Note: the PDK is modified. The flow below ran on ASAP7 with modified .lib files, in which the cells' delays, pin capacitances and power were randomly rescaled. The results are therefore not those of the original ASAP7. The other PDK files (.lef, .gds, wire RC) are unchanged.

[src/rtl/cpu_ctrl_pkg.sv]
// Shared control-unit definitions for the branch sequencer: T-state encoding,
// the branch opcode, and the strobe bundle decoded from each T-state.
package cpu_ctrl_pkg;

  typedef enum logic [2:0] {
    IDLE   = 3'd0,
    T_CON  = 3'd1,
    T_PCY  = 3'd2,
    T_ADD  = 3'd3,
    T_PCLD = 3'd4
  } state_t;

  localparam logic [4:0] OPC_BR_CODE = 5'b10010;
  localparam int         OPC_MSB     = 31;
  localparam int         OPC_LSB     = 27;

  typedef struct packed {
    logic gra;
    logic rOut;
    logic conIn;
    logic pcOut;
    logic yIn;
    logic cOut;
    logic aluAdd;
    logic zIn;
    logic zlowOut;
    logic pcIn;
  } strobes_t;

  // pc_in in T_PCLD follows the latched CON result, so a not-taken branch leaves PC alone.
  function automatic strobes_t decodeStrobes(input state_t state, input logic conQ);
    strobes_t s;
    s = '0;
    case (state)
      T_CON: begin
        s.gra   = 1'b1;
        s.rOut  = 1'b1;
        s.conIn = 1'b1;
      end
      T_PCY: begin
        s.pcOut = 1'b1;
        s.yIn   = 1'b1;
      end
      T_ADD: begin
        s.cOut   = 1'b1;
        s.aluAdd = 1'b1;
        s.zIn    = 1'b1;
      end
      T_PCLD: begin
        s.zlowOut = 1'b1;
        s.pcIn    = conQ;
      end
      default: s = '0;
    endcase
    return s;
  endfunction

endpackage

[src/rtl/branch_sequencer_sat_counter.sv]
// Saturating up-counter used for the taken / not-taken branch statistics.
module sat_counter #(
  parameter int CNT_W = 16
) (
  input  logic             clock,
  input  logic             reset_n,
  input  logic             inc,
  output logic [CNT_W-1:0] count
);

  logic [CNT_W-1:0] r_count;

  always_ff @(posedge clock) begin
    if (!reset_n) begin
      r_count <= '0;
    end else if (inc && !(&r_count)) begin
      r_count <= r_count + CNT_W'(1);
    end
  end

  assign count = r_count;

endmodule

[src/rtl/branch_sequencer.sv]
// Conditional-branch control sequencer: walks a br instruction through the
// T_CON/T_PCY/T_ADD/T_PCLD datapath steps and loads PC only when CON was set.
module branch_sequencer
  import cpu_ctrl_pkg::*;
#(
  parameter logic [4:0] OPC_BR = OPC_BR_CODE,
  parameter int         CNT_W  = 16
) (
  input  logic             clock,
  input  logic             reset_n,
  input  logic             start,
  input  logic [31:0]      ir,
  input  logic             con,
  input  logic             stall,
  output logic             gra,
  output logic             r_out,
  output logic             con_in,
  output logic             pc_out,
  output logic             y_in,
  output logic             c_out,
  output logic             alu_add,
  output logic             z_in,
  output logic             zlow_out,
  output logic             pc_in,
  output logic             busy,
  output logic             done,
  output logic             illegal,
  output logic [CNT_W-1:0] taken_cnt,
  output logic [CNT_W-1:0] nottaken_cnt
);

  state_t   r_state;
  strobes_t r_strobes;
  logic     r_conQ;
  logic     r_done;
  logic     r_illegal;

  state_t   w_nextState;
  logic     w_illegal;
  logic     w_finish;
  logic     w_incTaken;
  logic     w_incNotTaken;
  logic     w_unusedIr;

  // Stall is ignored in IDLE so a start is never lost while the datapath is busy elsewhere.
  always_comb begin
    w_nextState = r_state;
    w_illegal   = 1'b0;
    case (r_state)
      IDLE: begin
        if (start) begin
          if (ir[OPC_MSB:OPC_LSB] == OPC_BR) begin
            w_nextState = T_CON;
          end else begin
            w_illegal = 1'b1;
          end
        end
      end
      T_CON:   if (!stall) w_nextState = T_PCY;
      T_PCY:   if (!stall) w_nextState = T_ADD;
      T_ADD:   if (!stall) w_nextState = T_PCLD;
      T_PCLD:  if (!stall) w_nextState = IDLE;
      default: w_nextState = IDLE;
    endcase
  end

  assign w_finish      = (r_state == T_PCLD) && !stall;
  assign w_incTaken    = w_finish && r_conQ;
  assign w_incNotTaken = w_finish && !r_conQ;
  assign w_unusedIr    = ^ir[OPC_LSB-1:0];

  // Strobes are decoded from the next state so they line up with the state register.
  always_ff @(posedge clock) begin
    if (!reset_n) begin
      r_state   <= IDLE;
      r_strobes <= '0;
      r_conQ    <= 1'b0;
      r_done    <= 1'b0;
      r_illegal <= 1'b0;
    end else begin
      r_state   <= w_nextState;
      r_strobes <= decodeStrobes(w_nextState, r_conQ);
      r_done    <= w_finish;
      r_illegal <= w_illegal;
      if ((r_state == T_PCY) && !stall) begin
        r_conQ <= con;
      end
    end
  end

  sat_counter #(.CNT_W(CNT_W)) u_takenCnt (
    .clock   (clock),
    .reset_n (reset_n),
    .inc     (w_incTaken),
    .count   (taken_cnt)
  );

  sat_counter #(.CNT_W(CNT_W)) u_notTakenCnt (
    .clock   (clock),
    .reset_n (reset_n),
    .inc     (w_incNotTaken),
    .count   (nottaken_cnt)
  );

  assign gra      = r_strobes.gra;
  assign r_out    = r_strobes.rOut;
  assign con_in   = r_strobes.conIn;
  assign pc_out   = r_strobes.pcOut;
  assign y_in     = r_strobes.yIn;
  assign c_out    = r_strobes.cOut;
  assign alu_add  = r_strobes.aluAdd;
  assign z_in     = r_strobes.zIn;
  assign zlow_out = r_strobes.zlowOut;
  assign pc_in    = r_strobes.pcIn;
  assign busy     = (r_state != IDLE);
  assign done     = r_done;
  assign illegal  = r_illegal;

endmodule

[config.mk]
export PLATFORM = asap7
export DESIGN_NAME = branch_sequencer
export DESIGN_NICKNAME = d
export VERILOG_FILES = /design/src/rtl/cpu_ctrl_pkg.sv /design/src/rtl/branch_sequencer_sat_counter.sv /design/src/rtl/branch_sequencer.sv
export SDC_FILE = /design/constraint.sdc
export NUM_CORES = 1
export LEC_CHECK = 0
export BUFFER_PORTS_ARGS = -buffer_cell BUFx2_ASAP7_75t_R
export CAP_MARGIN = 30
export CORE_MARGIN = 1
export CORE_UTILIZATION = 52
export CORNER = TC
export DETAILED_ROUTE_END_ITERATION = 7
export GPL_TIMING_DRIVEN = 0
export PLACE_DENSITY = 0.82
export SYNTH_ARGS = -nofsm -noshare
export SYNTH_HDL_FRONTEND = slang
export SYNTH_SLANG_ARGS = --single-unit
export TC_NLDM_LIB_FILES = /design/modified/asap7sc7p5t_AO_RVT_TT_nldm_211120.lib /design/modified/asap7sc7p5t_INVBUF_RVT_TT_nldm_220122.lib /design/modified/asap7sc7p5t_OA_RVT_TT_nldm_211120.lib /design/modified/asap7sc7p5t_SIMPLE_RVT_TT_nldm_211120.lib /design/modified/asap7sc7p5t_SEQ_RVT_TT_nldm_220123.lib
[constraint.sdc]
# times in ps, capacitances in fF
create_clock -name clock -period 390 [get_ports clock]
set_input_delay 78 -clock clock [delete_from_list [all_inputs] [get_ports clock]]
set_output_delay 78 -clock clock [all_outputs]
set_load 10 [all_outputs]
[asap7_excerpts/config.mk]
# From asap7/config.mk (excerpt)
# A value set with ?= is a default, which the design's own settings replace.
export DONT_USE_CELLS          = *x1p*_ASAP7* *xp*_ASAP7*
export DONT_USE_CELLS          += SDF* ICG*
export IO_PLACER_H             ?= M4
export IO_PLACER_V             ?= M5
export PLACE_DENSITY ?= 0.60
export MIN_ROUTING_LAYER       ?= M2
export MIN_CLK_ROUTING_LAYER   ?= M4
export MAX_ROUTING_LAYER       ?= M7
[asap7_excerpts/tech.lef]
# From asap7/lef/asap7_tech_1x_201209.lef (excerpt)
LAYER M2
  TYPE ROUTING ;
  DIRECTION HORIZONTAL ;
  WIDTH 0.018 ;
  PITCH 0.045 0.036 ;
END M2
LAYER M3
  TYPE ROUTING ;
  DIRECTION VERTICAL ;
  PITCH 0.036 ;
  WIDTH 0.018 ;
END M3
LAYER M4
  TYPE ROUTING ;
  DIRECTION HORIZONTAL ;
  PITCH 0.048 ;
  WIDTH 0.024 ;
END M4
LAYER M5
  TYPE ROUTING ;
  DIRECTION VERTICAL ;
  PITCH 0.048 ;
  WIDTH 0.024 ;
END M5
LAYER M6
  TYPE ROUTING ;
  DIRECTION HORIZONTAL ;
  PITCH 0.064 ;
  WIDTH 0.032 ;
END M6
LAYER M7
  TYPE ROUTING ;
  DIRECTION VERTICAL ;
  PITCH 0.064 ;
  WIDTH 0.032 ;
  TYPE ROUTING ;
  DIRECTION VERTICAL ;
END M7
# From asap7/lef/asap7sc7p5t_28_R_1x_220121a.lef (excerpt)
SITE asap7sc7p5t
  CLASS CORE ;
  SIZE 0.054 BY 0.270 ;
END asap7sc7p5t
[asap7_excerpts/setRC.tcl]
# From asap7/setRC.tcl (excerpt)
# Resistance in kohm and capacitance in fF, per um of wire. Final timing uses extracted values instead.
set_layer_rc -layer M2 -resistance 4.62311E-02 -capacitance 1.84542E-01
set_layer_rc -layer M3 -resistance 3.63251E-02 -capacitance 1.53955E-01
set_layer_rc -layer M4 -resistance 2.03083E-02 -capacitance 1.89434E-01
set_layer_rc -layer M5 -resistance 1.93005E-02 -capacitance 1.71593E-01
set_layer_rc -layer M6 -resistance 1.18619E-02 -capacitance 1.76146E-01
set_layer_rc -layer M7 -resistance 1.25311E-02 -capacitance 1.47030E-01
set_wire_rc -signal -resistance 3.23151E-02 -capacitance 1.73323E-01
set_wire_rc -clock -resistance 5.13971E-02 -capacitance 1.44549E-01
[asap7_excerpts/modified/cells.lib]
/* modified .lib (not the original values) */
/* Excerpt of the modified library that the flow read. It holds, for a selection of cell families,
   the type with the most instances after synthesis of the first run. Some cells of the worst setup
   path after synthesis of the first run are included. Some of that path's arcs have their delay
   table, with only the index points near the path's slews and loads. Of an arc's conditions, only
   those that set its delay on the path are kept. Further tables are examples, with their first few
   index points only. All files have the units and conditions of the first. Other cells, attributes
   and tables are omitted. */
/* /design/modified/asap7sc7p5t_AO_RVT_TT_nldm_211120.lib (modified) */
library (asap7sc7p5t_AO_RVT_TT_nldm_211120) {
  delay_model : table_lookup;
  capacitive_load_unit (1,ff);
  leakage_power_unit : "1pW";
  time_unit : "1ps";
  voltage_unit : "1V";
  nom_voltage : 0.7;
  lu_table_template (delay_template_7x7_x1) {
    variable_1 : input_net_transition;
    variable_2 : total_output_net_capacitance;
  }
  cell (AOI21x1_ASAP7_75t_R) {
    area : 0.11664;
    leakage_power () {
      value : 223.448;
    }
    pin (Y) {
      direction : output;
      function : "(!A1 * !B) + (!A2 * !B)";
      timing () {
        related_pin : "A1";
        timing_sense : negative_unate;
        timing_type : combinational;
        cell_rise (delay_template_7x7_x1) {
          index_1 ("5, 10, 20");
          index_2 ("0.36, 0.72, 1.44");
          values ( \
            "9.45759, 11.2263, 14.6248", \
            "10.9012, 12.6531, 16.0719", \
            "13.0551, 15.1641, 18.9634" \
          );
        }
      }
    }
    pin (A1) {
      direction : input;
      capacitance : 0.890016;
    }
    pin (A2) {
      direction : input;
      capacitance : 0.770631;
    }
    pin (B) {
      direction : input;
      capacitance : 0.907496;
    }
  }
}
/* /design/modified/asap7sc7p5t_INVBUF_RVT_TT_nldm_220122.lib (modified) */
library (asap7sc7p5t_INVBUF_RVT_TT_nldm_211120) {
  lu_table_template (delay_template_7x7_x1) {
    variable_1 : input_net_transition;
    variable_2 : total_output_net_capacitance;
  }
  power_lut_template (power_template_7x7_x1) {
    variable_1 : input_transition_time;
    variable_2 : total_output_net_capacitance;
  }
  cell (BUFx2_ASAP7_75t_R) {
    area : 0.0729;
    leakage_power () {
      value : 312.416;
    }
    pin (Y) {
      direction : output;
      function : "A";
      timing () {
        related_pin : "A";
        timing_sense : positive_unate;
        timing_type : combinational;
        cell_rise (delay_template_7x7_x1) {
          index_1 ("5, 10, 20");
          index_2 ("1.44, 2.88");
          values ( \
            "17.9961, 21.5194", \
            "19.8851, 23.3345", \
            "23.3181, 26.7908" \
          );
        }
      }
    }
    pin (A) {
      direction : input;
      capacitance : 0.641135;
    }
  }
  cell (INVx1_ASAP7_75t_R) {
    area : 0.04374;
    leakage_power () {
      value : 63.4369;
    }
    pin (Y) {
      direction : output;
      function : "!A";
      timing () {
        related_pin : "A";
        timing_sense : negative_unate;
        timing_type : combinational;
        cell_rise (delay_template_7x7_x1) {
          index_1 ("20, 40, 80");
          index_2 ("5.76, 11.52, 23.04");
          values ( \
            "52.9057, 89.7181, 163.825", \
            "65.1379, 101.896, 175.711", \
            "88.5409, 127.064, 200.539" \
          );
        }
      }
      internal_power () {
        related_pin : "A";
        rise_power (power_template_7x7_x1) {
          index_1 ("5, 10");
          index_2 ("0.72, 1.44");
          values ( \
            "0.170206, 0.17466", \
            "0.162732, 0.166933" \
          );
        }
      }
    }
    pin (A) {
      direction : input;
      capacitance : 0.539337;
    }
  }
}
/* /design/modified/asap7sc7p5t_OA_RVT_TT_nldm_211120.lib (modified) */
library (asap7sc7p5t_OA_RVT_TT_nldm_211120) {
  lu_table_template (delay_template_7x7_x1) {
    variable_1 : input_net_transition;
    variable_2 : total_output_net_capacitance;
  }
  cell (OA21x2_ASAP7_75t_R) {
    area : 0.10206;
    pin (Y) {
      direction : output;
      function : "(A1 * B) + (A2 * B)";
      timing () {
        related_pin : "B";
        timing_sense : positive_unate;
        timing_type : combinational;
        when : "(A1 * !A2)";
        cell_rise (delay_template_7x7_x1) {
          index_1 ("20, 40");
          index_2 ("1.44, 2.88");
          values ( \
            "45.6706, 52.3135", \
            "53.0243, 59.7479" \
          );
        }
      }
    }
    pin (A1) {
      direction : input;
      capacitance : 0.443747;
    }
    pin (A2) {
      direction : input;
      capacitance : 0.467913;
    }
    pin (B) {
      direction : input;
      capacitance : 0.458123;
    }
  }
  cell (OAI21x1_ASAP7_75t_R) {
    area : 0.11664;
    leakage_power () {
      value : 284.373;
    }
    pin (Y) {
      direction : output;
      function : "(!A1 * !A2) + (!B)";
    }
    pin (A1) {
      direction : input;
      capacitance : 0.88992;
    }
    pin (A2) {
      direction : input;
      capacitance : 0.761998;
    }
    pin (B) {
      direction : input;
      capacitance : 1.00055;
    }
  }
}
/* /design/modified/asap7sc7p5t_SIMPLE_RVT_TT_nldm_211120.lib (modified) */
library (asap7sc7p5t_SIMPLE_RVT_TT_nldm_211120) {
  lu_table_template (delay_template_7x7_x1) {
    variable_1 : input_net_transition;
    variable_2 : total_output_net_capacitance;
  }
  power_lut_template (power_template_7x7_x1) {
    variable_1 : input_transition_time;
    variable_2 : total_output_net_capacitance;
  }
  cell (AND2x2_ASAP7_75t_R) {
    area : 0.08748;
    pin (Y) {
      direction : output;
      function : "(A * B)";
      timing () {
        related_pin : "B";
        timing_sense : positive_unate;
        timing_type : combinational;
        cell_rise (delay_template_7x7_x1) {
          index_1 ("20, 40, 80");
          index_2 ("1.44, 2.88");
          values ( \
            "29.3899, 33.7561", \
            "35.6064, 40.0793", \
            "43.8289, 48.3504" \
          );
        }
      }
    }
    pin (A) {
      direction : input;
      capacitance : 0.546158;
    }
    pin (B) {
      direction : input;
      capacitance : 0.594744;
    }
  }
  cell (AND3x1_ASAP7_75t_R) {
    area : 0.08748;
    leakage_power () {
      value : 162.224;
    }
    pin (Y) {
      direction : output;
      function : "(A * B * C)";
    }
    pin (A) {
      direction : input;
      capacitance : 0.666423;
    }
    pin (B) {
      direction : input;
      capacitance : 0.624907;
    }
    pin (C) {
      direction : input;
      capacitance : 0.624088;
    }
  }
  cell (NAND2x1_ASAP7_75t_R) {
    area : 0.08748;
    leakage_power () {
      value : 137.766;
    }
    pin (Y) {
      direction : output;
      function : "(!A) + (!B)";
      timing () {
        related_pin : "A";
        timing_sense : negative_unate;
        timing_type : combinational;
        cell_rise (delay_template_7x7_x1) {
          index_1 ("5, 10");
          index_2 ("0.72, 1.44, 2.88");
          values ( \
            "14.3204, 18.411, 26.3895", \
            "16.6876, 20.9125, 28.8644" \
          );
        }
      }
    }
    pin (A) {
      direction : input;
      capacitance : 1.14861;
    }
    pin (B) {
      direction : input;
      capacitance : 1.14878;
    }
  }
  cell (NOR2x1_ASAP7_75t_R) {
    area : 0.08748;
    leakage_power () {
      value : 131.3;
    }
    pin (Y) {
      direction : output;
      function : "(!A * !B)";
      timing () {
        related_pin : "A";
        timing_sense : negative_unate;
        timing_type : combinational;
        cell_rise (delay_template_7x7_x1) {
          index_1 ("5, 10, 20");
          index_2 ("0.72, 1.44, 2.88");
          values ( \
            "16.3332, 21.2707, 30.9977", \
            "18.9793, 23.9558, 33.7333", \
            "23.1806, 28.7182, 38.5481" \
          );
        }
      }
    }
    pin (A) {
      direction : input;
      capacitance : 0.881197;
    }
    pin (B) {
      direction : input;
      capacitance : 0.895118;
    }
  }
  cell (OR3x1_ASAP7_75t_R) {
    area : 0.08748;
    leakage_power () {
      value : 150.155;
    }
    pin (Y) {
      direction : output;
      function : "(A) + (B) + (C)";
      timing () {
        related_pin : "A";
        timing_sense : positive_unate;
        timing_type : combinational;
        cell_rise (delay_template_7x7_x1) {
          index_1 ("5, 10");
          index_2 ("0.72, 1.44");
          values ( \
            "14.3691, 17.6742", \
            "16.1788, 19.4777" \
          );
        }
      }
      internal_power () {
        related_pin : "C";
        rise_power (power_template_7x7_x1) {
          index_1 ("5, 10");
          index_2 ("0.72, 1.44");
          values ( \
            "0.0869386, 0.090576", \
            "0.0837331, 0.087303" \
          );
        }
      }
    }
    pin (A) {
      direction : input;
      capacitance : 0.467292;
    }
    pin (B) {
      direction : input;
      capacitance : 0.436919;
    }
    pin (C) {
      direction : input;
      capacitance : 0.437145;
    }
  }
  cell (XNOR2x1_ASAP7_75t_R) {
    area : 0.17496;
    pin (Y) {
      direction : output;
      function : "(A * B) + (!A * !B)";
      timing () {
        related_pin : "B";
        timing_sense : positive_unate;
        timing_type : combinational;
        when : "A";
        cell_rise (delay_template_7x7_x1) {
          index_1 ("20, 40");
          index_2 ("0.72, 1.44, 2.88");
          values ( \
            "40.6353, 44.2464, 50.586", \
            "47.2796, 51.0492, 57.5841" \
          );
        }
      }
    }
    pin (A) {
      direction : input;
      capacitance : 1.56515;
    }
    pin (B) {
      direction : input;
      capacitance : 1.56184;
    }
  }
  cell (XNOR2x2_ASAP7_75t_R) {
    area : 0.16038;
    leakage_power () {
      value : 529.843;
    }
    pin (Y) {
      direction : output;
      function : "(A * B) + (!A * !B)";
    }
    pin (A) {
      direction : input;
      capacitance : 1.00183;
    }
    pin (B) {
      direction : input;
      capacitance : 0.968558;
    }
  }
}
/* /design/modified/asap7sc7p5t_SEQ_RVT_TT_nldm_220123.lib (modified) */
library (asap7sc7p5t_SEQ_RVT_TT_nldm_220123) {
  lu_table_template (delay_template_7x7) {
    variable_1 : input_net_transition;
    variable_2 : total_output_net_capacitance;
  }
  power_lut_template (passive_power_template_7x1) {
    variable_1 : input_transition_time;
  }
  cell (DFFHQNx1_ASAP7_75t_R) {
    area : 0.2916;
    leakage_power () {
      value : 457.177;
    }
    pin (QN) {
      direction : output;
      function : "IQN";
      timing () {
        related_pin : "CLK";
        timing_sense : non_unate;
        timing_type : rising_edge;
        cell_fall (delay_template_7x7) {
          index_1 ("5, 10");
          index_2 ("0.72, 1.44, 2.88");
          values ( \
            "55.8377, 62.2738, 72.5022", \
            "57.9764, 64.4108, 74.6402" \
          );
        }
      }
    }
    pin (CLK) {
      direction : input;
      capacitance : 0.469989;
      internal_power () {
        when : "(!D * !QN)";
        fall_power (passive_power_template_7x1) {
          index_1 ("5, 10");
          values ( \
            "0.545145, 0.541885" \
          );
        }
      }
    }
    pin (D) {
      direction : input;
      capacitance : 0.553234;
    }
    ff (IQN,IQNN) {
      clocked_on : "CLK";
      next_state : "!D";
    }
  }
}
The following results are with the modified .lib, not the original.
## After elaboration in Yosys (flattened, before gate mapping)

Cells that the tools add are included.

- $add $sub $neg: 2
- Equality and inequality tests: 9
- Mux-type cells: 12
- Reduce and logical (&&, ||, !) cells: 16

Operators with widths:

| operator | count |
|---|---|
| $add A16 B1 Y16 const B | 2 |
| $reduce_and A16 Y1 | 2 |
| $mux W3 | 8 |
| $pmux W3 S5 | 1 |
| $eq A3 B2 Y1 const B | 4 |
| $eq A3 B1 Y1 const B | 2 |
| $eq A3 B3 Y1 const B | 2 |
| $logic_and A1 B1 Y1 | 6 |
| $eq A5 B5 Y1 const B | 1 |
| $logic_not A1 Y1 | 4 |
| $mux W2 | 2 |
| $logic_not A3 Y1 | 1 |
| $reduce_and A3 Y1 | 1 |
| $reduce_bool A3 Y1 | 1 |
| $reduce_and A2 Y1 | 1 |
| $mux W1 | 1 |

- Bits in registers: 48
- Bits of input ports: 37
- Output and inout port bits: 45
- Logic and storage cells: 55

## Depth between registers and ports, before layout

Gate-level depths: netlist of the first run.

- Depth after elaboration: 6
- Gate-level depth with buffers: 8
- Gate-level depth less buffers: 5

## By module

A second synthesis of the first run with hierarchy kept.

- Cell total of the unflattened synthesis: 279
- Area, all modules: 34.802 um^2

Modules (own cells, without submodules):

| module | times used | cells each | area each (um^2) |
|---|---|---|---|
| sat_counter | 2 | 108 | 13.618 |
| branch_sequencer | 1 | 63 | 7.567 |

## Least setup slack after synthesis of the first run

OpenSTA, ideal clock, no wires.

- Path type: register -> register
- From: register u_notTakenCnt.r_count[2] (netlist: u_notTakenCnt.count[2])
- To: register u_notTakenCnt.r_count[3] (netlist: u_notTakenCnt.count[3])
- Library setup time: 24.8 ps
- Data arrival time: 358.8 ps
- Data required time: 365.2 ps
- Slack: 6.4 ps
- Cell stages (with the launch flop): 6
- Path buffers: 0
- Period minus slack after synthesis: 383.6 ps
- Cells stage by stage: DFFHQNx1 > INVx1 > AND5x1 > OA21x2 > XNOR2x1 > AND2x2

- Longest elaborated chain between the ends: 3

Ends and longest elaborated chain:

| what | RTL line | text |
|---|---|---|
| from (decl) | branch_sequencer_sat_counter.sv:11 | `logic [CNT_W-1:0] r_count;` |
| from (signal assigned) | branch_sequencer_sat_counter.sv:17 | `r_count <= r_count + CNT_W'(1);` |
| branches (longest 3 deep; another with $add A16 B1 Y16) | n/a |  |

Several ways; the timed one is not identified.
A chain may end at the register's enable or synchronous reset.

## Final worst setup path of the first run

- From: register u_takenCnt.r_count[0] (netlist: u_takenCnt.count[0])
- To: register u_takenCnt.r_count[1] (netlist: u_takenCnt.count[1])

- Longest elaborated chain between the ends: 3

Ends and longest elaborated chain:

| what | RTL line |
|---|---|
| from (decl) | branch_sequencer_sat_counter.sv:11 |
| from (signal assigned) | branch_sequencer_sat_counter.sv:17 |
| branches (longest 3 deep; another with $add A16 B1 Y16) | n/a |

Several ways; the timed one is not identified.

## Cells and area after synthesis of the first run, for the excerpt's cell types

Cells by type:

| cell | count | total area (um^2) |
|---|---|---|
| INVx1 | 46 | 2.012 |
| DFFHQNx1 | 42 | 12.247 |
| OR3x1 | 18 | 1.575 |
| AND3x1 | 17 | 1.487 |
| NAND2x1 | 13 | 1.137 |
| AND2x2 | 12 | 1.050 |
| BUFx2 | 12 | 0.875 |
| OAI21x1 | 11 | 1.283 |
| NOR2x1 | 9 | 0.787 |
| OA21x2 | 8 | 0.816 |
| XNOR2x2 | 6 | 0.962 |
| AOI21x1 | 4 | 0.467 |
| XNOR2x1 | 3 | 0.525 |
| other types (20) | 53 | 6.401 |
| all cells | 254 | 31.624 |

## Cell delays on the worst setup path before layout of the first run

OpenSTA, ideal clock, no wires.

- Path type: register -> register
- Launch clock arrival: 0.0 ps

Arc by arc:

| cell | arc | edge in and out | slew at the input (ps) | load capacitance (fF) | cell delay (ps) |
|---|---|---|---|---|---|
| DFFHQNx1 | CLK -> QN | rise -> fall | 0.0 | 2.47 | 67.5 |
| INVx1 | A -> Y | fall -> rise | 39.5 | 10.58 | 95.6 |
| AND5x1 | A -> Y | rise -> rise | 156.3 | 0.46 | 72.9 |
| OA21x2 | B -> Y | rise -> rise | 20.6 | 2.01 | 48.5 |
| XNOR2x1 | B -> Y | rise -> rise | 26.8 | 0.59 | 42.2 |
| AND2x2 | B -> Y | rise -> rise | 37.5 | 0.55 | 32.1 |

- Data arrival time: 358.8 ps
- Data required time: 365.2 ps
- Slack: 6.4 ps

The following results are with the modified .lib, not the original.
==> results of run 1 <==
## worst max path at each step
| stage | from | end | slack, ps |
|---|---|---|---|
| finish | u_takenCnt.count[0] | u_takenCnt.count[1] | 18 |
| global route | r_state[1] | u_notTakenCnt.count[6] | 2 |
| CTS | u_takenCnt.count[0] | u_takenCnt.count[1] | 18 |
| detailed placement | stall | u_notTakenCnt.count[6] | 18 |
| global placement | stall | u_notTakenCnt.count[6] | 19 |
| floorplan | u_notTakenCnt.count[2] | u_notTakenCnt.count[3] | 6 |
## registers in the layout, summed over array words and instances, names as in the netlist
register	cells
u_notTakenCnt.count	16
c_out	1
done	1
pc_in	1
gra	1
u_takenCnt.count	16
zlow_out	1
r_conQ	1
illegal	1
pc_out	1
r_state	2
## synth_stat cells, types with 2 or more instances
cell      instances  area [µm²]
AOI21x1           4       0.467
NOR2x1            9       0.787
OAI21x1          11        1.28
OR5x1             6       0.700
NAND2x1          13        1.14
BUFx3             2       0.175
INVx1            46        2.01
OR4x1            10        1.02
OA21x2            8       0.816
XNOR2x2           6       0.962
OA211x2           6       0.700
DFFHQNx1         42        12.2
OR2x2             7       0.612
BUFx2            12       0.875
NOR3x1            5       0.802
XNOR2x1           3       0.525
AND3x1           17        1.49
AND5x1            2       0.233
AOI211x1          2       0.350
AO21x1            2       0.175
AND2x2           12        1.05
OR3x1            18        1.57
## final cells by class
class / instances / share of cell area (%)
buffer: 16 / 3.44
clock buffer: 7 / 2.48
clock inverter: 1 / 0.115
inverter: 46 / 5.27
multi-input combinational: 150 / 42.0
sequential: 42 / 32.1
tap: 56 / 4.28
timing repair buffer: 54 / 10.3
## per-stage QoR
step / setup WS, ps / cell area [µm²] / hold slack [ps] / instances
2_1_floorplan: 6.38 / 31.6 / 65.5 / 254
3_3_place_gp: 18.7 / 37.2 / 68.5 / 364
3_5_place_dp: 17.9 / 37.2 / 68.6 / 364
4_1_cts: 18.1 / 38.2 / 35.3 / 372
5_1_grt: 2.47 / 38.2 / 31.7 / 372
6_report: 17.9 / 38.2 / 36.1 / 372
## kinds of logic (layout without fill, tap and decap cells)
| group | after synthesis | in the layout |
|---|---|---|
| AO/OA/AOI/OAI | 35 | 35 |
| XOR/XNOR | 9 | 9 |
| buffers and inverters | 62 | 124 |
| flip-flops | 42 | 42 |
| AND/OR/NAND/NOR | 106 | 106 |
## routing by layer
metal	wire, µm	up-vias	global-route usage, %
M1	-	952	-
M2	223	1184	16.4
M3	258	133	13.9
M4	53	33	2.89
M5	22	0	2.58
M6	0	0	0
M7	0	-	0
## critical path: cells and delay by family, from the launching register on
kind | cells | cell delay [ps]
AOI/OAI and AO/OA | 3 | 124
and+or+nand+nor | 2 | 108
DFF | 1 | 96
buffers and inverters | 2 | 44
## where the power goes
part	total (µW)	switching, µW	internal, µW	leakage, µW
sequential	121	0.316	120	0.0183
clock	89.8	42.8	47.0	0.00292
combinational	10.8	6.85	3.90	0.0519
==> impl_metrics.toml, run 1 <==
[route]
drc = 0
ant_nets = 0
drt_iter0_drc = 37
wl_um = 557
wl_per_cell_um = 1.50
vias = 2302
vias_per_cell = 6.19
firstDrtPassIters = 4

[run_status]
status = "completed"

[floorplanning]
core_um2 = 58.4
dieHeight_um = 9.80
start_util_pct = 54.2
fp.dieW_um = 9.80
dieArea_um2 = 96.0
fp-row-count = 28
boundaryPins = 82

[sta]
finalMaxSlewViolations = 0
finClkSkew_ps = 5.76
setup_violations = 0
grt_setup_unrepaired = "false"
hold_viol_final = 0
min_period_ps = 372
period_share_pct = 95.4
max_freq_ghz = 2.69
worst_slew_pin_slew_ps = 82.4
tns_ps = 0
relSlewSlack_pct = 74.3

[pwr]
p_leak_uw = 0.0731
ir_drop_mv = 2.56
finalPower_uw = 221
p_per_area_mw_per_mm2 = 5800

[min_path]
hp-class = "in2reg"
holdPathStages = 2
hold_start = "start"
holdPathEnd = "illegal"

[logic_synthesis]
syn_inst = 254
ys_seq_elements = 42
synth.distinct_cells = 33
async_flop_share_pct = 0
synth_warnings = 1
syn_area_um2 = 31.6
synth_comb_area_leader = "simple AND/OR/NAND/NOR gates"
synthAdderAreaFrac_pct = 0
synth_xor_area_share_pct = 4.70
synthSimpleGateAreaFrac_pct = 33.1
synth_flop_cell = "DFFHQNx1"
ys_seq_area_share_pct = 38.7
synth_nets = 291
synth_compound_area_share_pct = 13.0
syn_avg_cell_area_um2 = 0.125

[clock_tree]
clk_path_buf_depth = 2
cts_setup_buffers = 0
cts_resized = 0
cts_root_buf = "BUFx2"
cts-buffers-inserted = 5
htreeDepth = 2
clock_sinks = 42
clkSlewWorstSetupHoldPaths_ps = 41
ctsHoldBuffers = 0
cts_tree = "built"
clock_latency_ps = 60

[cells_and_area]
synthToLayoutAreaGrowth_pct = 20.7
layout.filler_cells = 306
multi_input_area_um2 = 16.1
ff_latch_area_um2 = 12.2
n_antenna_cell = 0
utilization_pct = 65.4
drive_gt1_share_pct = 38.9
nets = 352
final_common_cell = "BUFx2"
final_cell_mix = "BUFx2 (71), INVx1 (47), DFFHQNx1 (42), OR3x1 (18), AND3x1 (17)"

[critical_path]
cp_data_arrival_time_ps = 433
crit_path_cell_trace = "OR5x2 -> NOR2x2 -> AO21x2 -> BUFx6f -> OAI21x1 -> OA211x2 -> BUFx3"
r2r_slack_ps = 18
critPathLaunchType = "flip-flop"
slowest_stage = "DFFHQNx1"
worstRegToRegCells = 7
r2r-start = "u_takenCnt.count[0]"
required_ps = 451
cp-end-kind = "flip-flop"
path_class = "reg2reg"
slowest_delay_ps = 96
reg2reg_to = "u_takenCnt.count[1]"
worst-path-max-fanout = 7

[global_routing]
grt_max_degree = 14
grt_pass1_vias = 2142
grt_overflow = 0
grt_use_total_pct = 7.32
grt_pass1_wl_um = 926

[place]
dp_hpwl_um = 439
gp_congestion = 0.511
numPortBuffers = 54

[job]
max_cap_viol_count = 0
(Power assumes the default switching activity.)
==> run 2: changes to the inputs <==
CORE_UTILIZATION = 44   (was 52)
PLACE_DENSITY = 0.71   (was 0.82)
SETUP_SLACK_MARGIN = 20.0   (was unset)
TNS_END_PERCENT = 20   (was unset)
The following results are with the modified .lib, not the original.
==> run 2 against run 1 <==
  * Critical path depth unchanged
  * Maximum frequency up 2.2%
  * Sequential power about the same
==> impl_metrics.toml, run 2 (synthesized netlist as in run 1, its figures left out) <==
[place]
dp_hpwl_um = 445
gp_congestion = 0.566
place_area_um2 = 37.4
numPortBuffers = 54

[min_path]
holdPathStages = 2
hp-class = "in2reg"

[sta]
grt_setup_unrepaired = "true"
tns_ps = 0
min_period_ps = 364
max_freq_ghz = 2.75
period_share_pct = 93.4
relSlewSlack_pct = 73.7
worst_slew_pin_slew_ps = 84.0
finalMaxSlewViolations = 0
finClkSkew_ps = 6.20
setup_violations = 0
hold_viol_final = 0

[pwr]
p_per_area_mw_per_mm2 = 5150
finalPower_uw = 198
ir_drop_mv = 1.36
p_leak_uw = 0.0736

[cells_and_area]
n_antenna_cell = 0
ff_latch_area_um2 = 12.3
final_common_cell = "BUFx2"
synthToLayoutAreaGrowth_pct = 21.5
drive_gt1_share_pct = 40.9
nets = 356
stdcell_area_um2 = 38.4
final_cell_mix = "BUFx2 (71), INVx1 (45), DFFHQNx1 (41), AND3x1 (17), OR3x1 (17)"
multi_input_area_um2 = 16.1
utilization_pct = 54.5
layout.filler_cells = 416

[clock_tree]
clock_sinks = 42
cts_tree = "built"
ctsHoldBuffers = 0
clock_latency_ps = 61
htreeDepth = 2
clk_path_buf_depth = 2
clkSlewWorstSetupHoldPaths_ps = 45
cts_root_buf = "BUFx2"
cts-buffers-inserted = 5

[critical_path]
cp-end-kind = "flip-flop"
required_ps = 454
worst-path-max-fanout = 7
critPathLaunchType = "flip-flop"
slowest_delay_ps = 85
slowest_stage = "DFFHQNx1"
crit_path_cell_trace = "OR5x2 -> NOR2x2 -> AO21x2 -> BUFx6f -> OAI21x1 -> OA211x2 -> BUFx3"
cp.depth = 7
crit_family = "compound AO/OA/AOI/OAI gates"
cp_data_arrival_time_ps = 428
path_class = "reg2reg"
r2r_slack_ps = 26
worst-path-buf-inv = 2
worstRegToRegCells = 7

[route]
wl_m2_um = 231
wl_m3_um = 255
firstDrtPassIters = 3
drc = 0
wl_um = 563
vias_per_cell = 6.12
drt_iter0_drc = 28
wl_per_cell_um = 1.47
ant_nets = 0
vias = 2338
m4_length_um = 45

[job]
max_cap_viol_count = 0

[floorplanning]
fp-row-count = 31
fp.dieW_um = 10.5
dieArea_um2 = 110
boundaryPins = 82
core_um2 = 70.5
start_util_pct = 44.9
dieHeight_um = 10.5

[global_routing]
grt_max_degree = 15
grt_overflow = 0
grt_pass1_wl_um = 919
grt_use_total_pct = 6.37
grt_pass1_vias = 2182

[run_status]
status = "completed"
## run 2: cell types whose count changed in the layout (fill, tap and decap cells not counted), sizes merged
cell / delta
INV: +2
BUF: +2
## run 2: stage by stage
step                      worst slack, ps  std cells  hold WS (ps)
final                                25.8        382          36.0
after global routing                 18.5        382          31.2
after CTS                            17.6        380          33.1
after detailed placement             17.8        370          71.7
after global placement               19.2        370          70.4
after floorplan                      12.3        254          65.5
## run 2: path summary, 6_finish.rpt
kind / startpoint / to
worst min-delay path: start / illegal
worst max-delay path: u_takenCnt.count[7] / u_takenCnt.count[1]
worst max register to register: u_takenCnt.count[7] / u_takenCnt.count[1]
worst min register to register: u_notTakenCnt.count[11] / u_notTakenCnt.count[11]
## run 2: report_power, final
group / total (µW) / internal (µW) / switching, µW
Combinational: 10.8 / 3.90 / 6.90
Clock: 66.5 / 20.0 / 46.5
Sequential: 121 / 120 / 0.318
Total: 198 / 144 / 53.7
## run 2: cell type report
class	instances	area share, %
clock inverter	3	0.759
sequential	42	31.9
multi-input combinational	150	41.8
timing repair buffer	58	11.2
buffer	16	3.42
clock buffer	5	0.949
inverter	46	5.28
tap	62	4.71
## run 2: routing by layer
metal  up-vias  share of wire (%)  GRT usage, %
M1         961                  -             -
M2        1229                 41          13.6
M3         112                 45          12.2
M4          36                8.0          2.57
M5           0                5.5          2.83
M6           0                  0             0
M7           -                  0             0
## run 2: what timing repair did
item,4_1_cts,5_1_grt
resized for setup,0,2
endpoints found under the setup margin,3,4
pin swaps,0,1
setup buffers,2,2
==> run 3: changes to the inputs <==
CORE_UTILIZATION = 45   (was 44)
PLACE_DENSITY = 0.73   (was 0.71)
The following results are with the modified .lib, not the original.
==> run 3 against run 2 <==
  * Critical path depth unchanged
  * First-iteration DRC count decreased by 7.1%
  * Die area shrank 1.8%
  * Sequential share of layout area about the same
  * Worst hold slack worse by 1.4 ps
  * Maximum frequency increased by 1.2%
  * Non-clock buffer count unchanged
  * Via count is 2.7% lower
  * Power up 1.6%
  * Critical endpoint is now u_notTakenCnt.count[6]
==> impl_metrics.toml, run 3 (synthesized netlist as in run 1, its figures left out) <==
[floorplanning]
dieArea_um2 = 108
core_um2 = 67.4
dieHeight_um = 10.4
fp-row-count = 30
boundaryPins = 82
start_util_pct = 46.9
fp.dieW_um = 10.4

[route]
vias = 2276
ant_nets = 0
vias_per_cell = 5.99
drc = 0
drt_iter0_drc = 26
firstDrtPassIters = 4
wl_um = 569
wl_per_cell_um = 1.50

[sta]
tns_ps = 0
worst_slew_pin_slew_ps = 76.3
relSlewSlack_pct = 76.1
grt_setup_unrepaired = "true"
setup_violations = 0
period_share_pct = 92.3
finalMaxSlewViolations = 0
max_freq_ghz = 2.78
min_period_ps = 360
finClkSkew_ps = 5.85
hold_viol_final = 0
hold-worst-slack_ps = 34.6
setup_ws_ps = 30.2

[min_path]
hp-class = "in2reg"
holdPathEnd = "illegal"
hold_start = "start"
holdPathStages = 2

[cells_and_area]
final_common_cell = "BUFx2"
final_cell_mix = "BUFx2 (71), INVx1 (45), DFFHQNx1 (41), AND3x1 (17), OR3x1 (17)"
synthToLayoutAreaGrowth_pct = 21.6
drive_gt1_share_pct = 40.9
fin_cells = 380
nets = 356
stdcell_area_um2 = 38.4
n_antenna_cell = 0

[critical_path]
r2r_slack_ps = 30
path_class = "reg2reg"
cp-end-kind = "flip-flop"
worst-path-max-fanout = 7
worstRegToRegCells = 7
cp_data_arrival_time_ps = 421
reg2reg_to = "u_notTakenCnt.count[6]"
r2r-start = "u_notTakenCnt.count[12]"
required_ps = 452
critPathLaunchType = "flip-flop"

[pwr]
p_per_area_mw_per_mm2 = 5230
p_leak_uw = 0.0743
ir_drop_mv = 1.93

[place]
dp_hpwl_um = 449
place_area_um2 = 37.3
dp_slack_ps = 17.8
dpl.cell_count = 368
gp_congestion = 0.546
numPortBuffers = 54

[job]
max_cap_viol_count = 0

[global_routing]
grt_pass1_vias = 2135
grt_overflow = 0
grt_pass1_wl_um = 928
grt_max_degree = 14
grtUsagem2_pct = 13.8
grt_use_m4_pct = 2.60
grt_use_total_pct = 6.58
gr-max-usage-layer = "M2"
m3_usage_pct = 12.9

[clock_tree]
cts_tree = "built"
clkSlewWorstSetupHoldPaths_ps = 42
clock_latency_ps = 61
cts-buffers-inserted = 5
clock_sinks = 42
cts_root_buf = "BUFx2"
ctsHoldBuffers = 0
clk_path_buf_depth = 2
htreeDepth = 2

[run_status]
status = "completed"
-- run 3: metal layers --
metal / routed length [µm] / up-vias
M7: 0 / -
M6: 0 / 0
M5: 25 / 0
M4: 42 / 34
M3: 274 / 96
M2: 227 / 1184
M1: - / 962
-- run 3: worst max-delay path by stage --
stage | start | end | slack, ps | cells past startpoint
2_1_floorplan | u_notTakenCnt.count[0] | u_notTakenCnt.count[1] | 12 | 4
3_3_place_gp | stall | u_notTakenCnt.count[6] | 17 | 7
3_5_place_dp | stall | u_notTakenCnt.count[6] | 18 | 7
4_1_cts | r_state[1] | u_notTakenCnt.count[6] | 19 | 6
5_1_grt | u_notTakenCnt.count[12] | u_notTakenCnt.count[6] | 19 | 7
6_report | u_notTakenCnt.count[12] | u_notTakenCnt.count[6] | 30 | 7
-- run 3: what timing repair did --
| item | 4_1_cts | 5_1_grt |
|---|---|---|
| gates resized for setup | 0 | 4 |
| pin swaps | 0 | 3 |
| setup buffers | 2 | 2 |
| endpoints found under the setup margin | 3 | 4 |
-- run 3: report_power, final --
group / internal (µW) / switching [µW] / total, µW
Sequential: 120 / 0.324 / 121
Clock: 25.7 / 44.0 / 69.7
Combinational: 3.90 / 6.80 / 10.8
Total: 150 / 51.1 / 201
-- run 3: per-stage QoR --
step | util, % | total power, µW
final | 57.1 | 201
after global routing | 57.1 | 207
after CTS | 56.7 | 203
after detailed placement | 55.4 | 137
after global placement | 55.4 | 137
after floorplan | - | 134
-- run 3: worst max-delay path, stage by stage, from the launching register on --
cell,delay [ps]
DFFHQNx1,97
OR4x1,50
BUFx2,31
NOR3x1,26
OR3x2,33
OAI21x1,19
OA211x2,80
BUFx2,24
-- run 3: area by class of cell --
type,count,area (µm²)
timing repair buffer,58,4.29
clock buffer,6,0.539
tap,60,1.75
multi-input combinational,150,16.1
clock inverter,2,0.175
inverter,46,2.03
buffer,16,1.34
fill,405,28.9
sequential,42,12.3
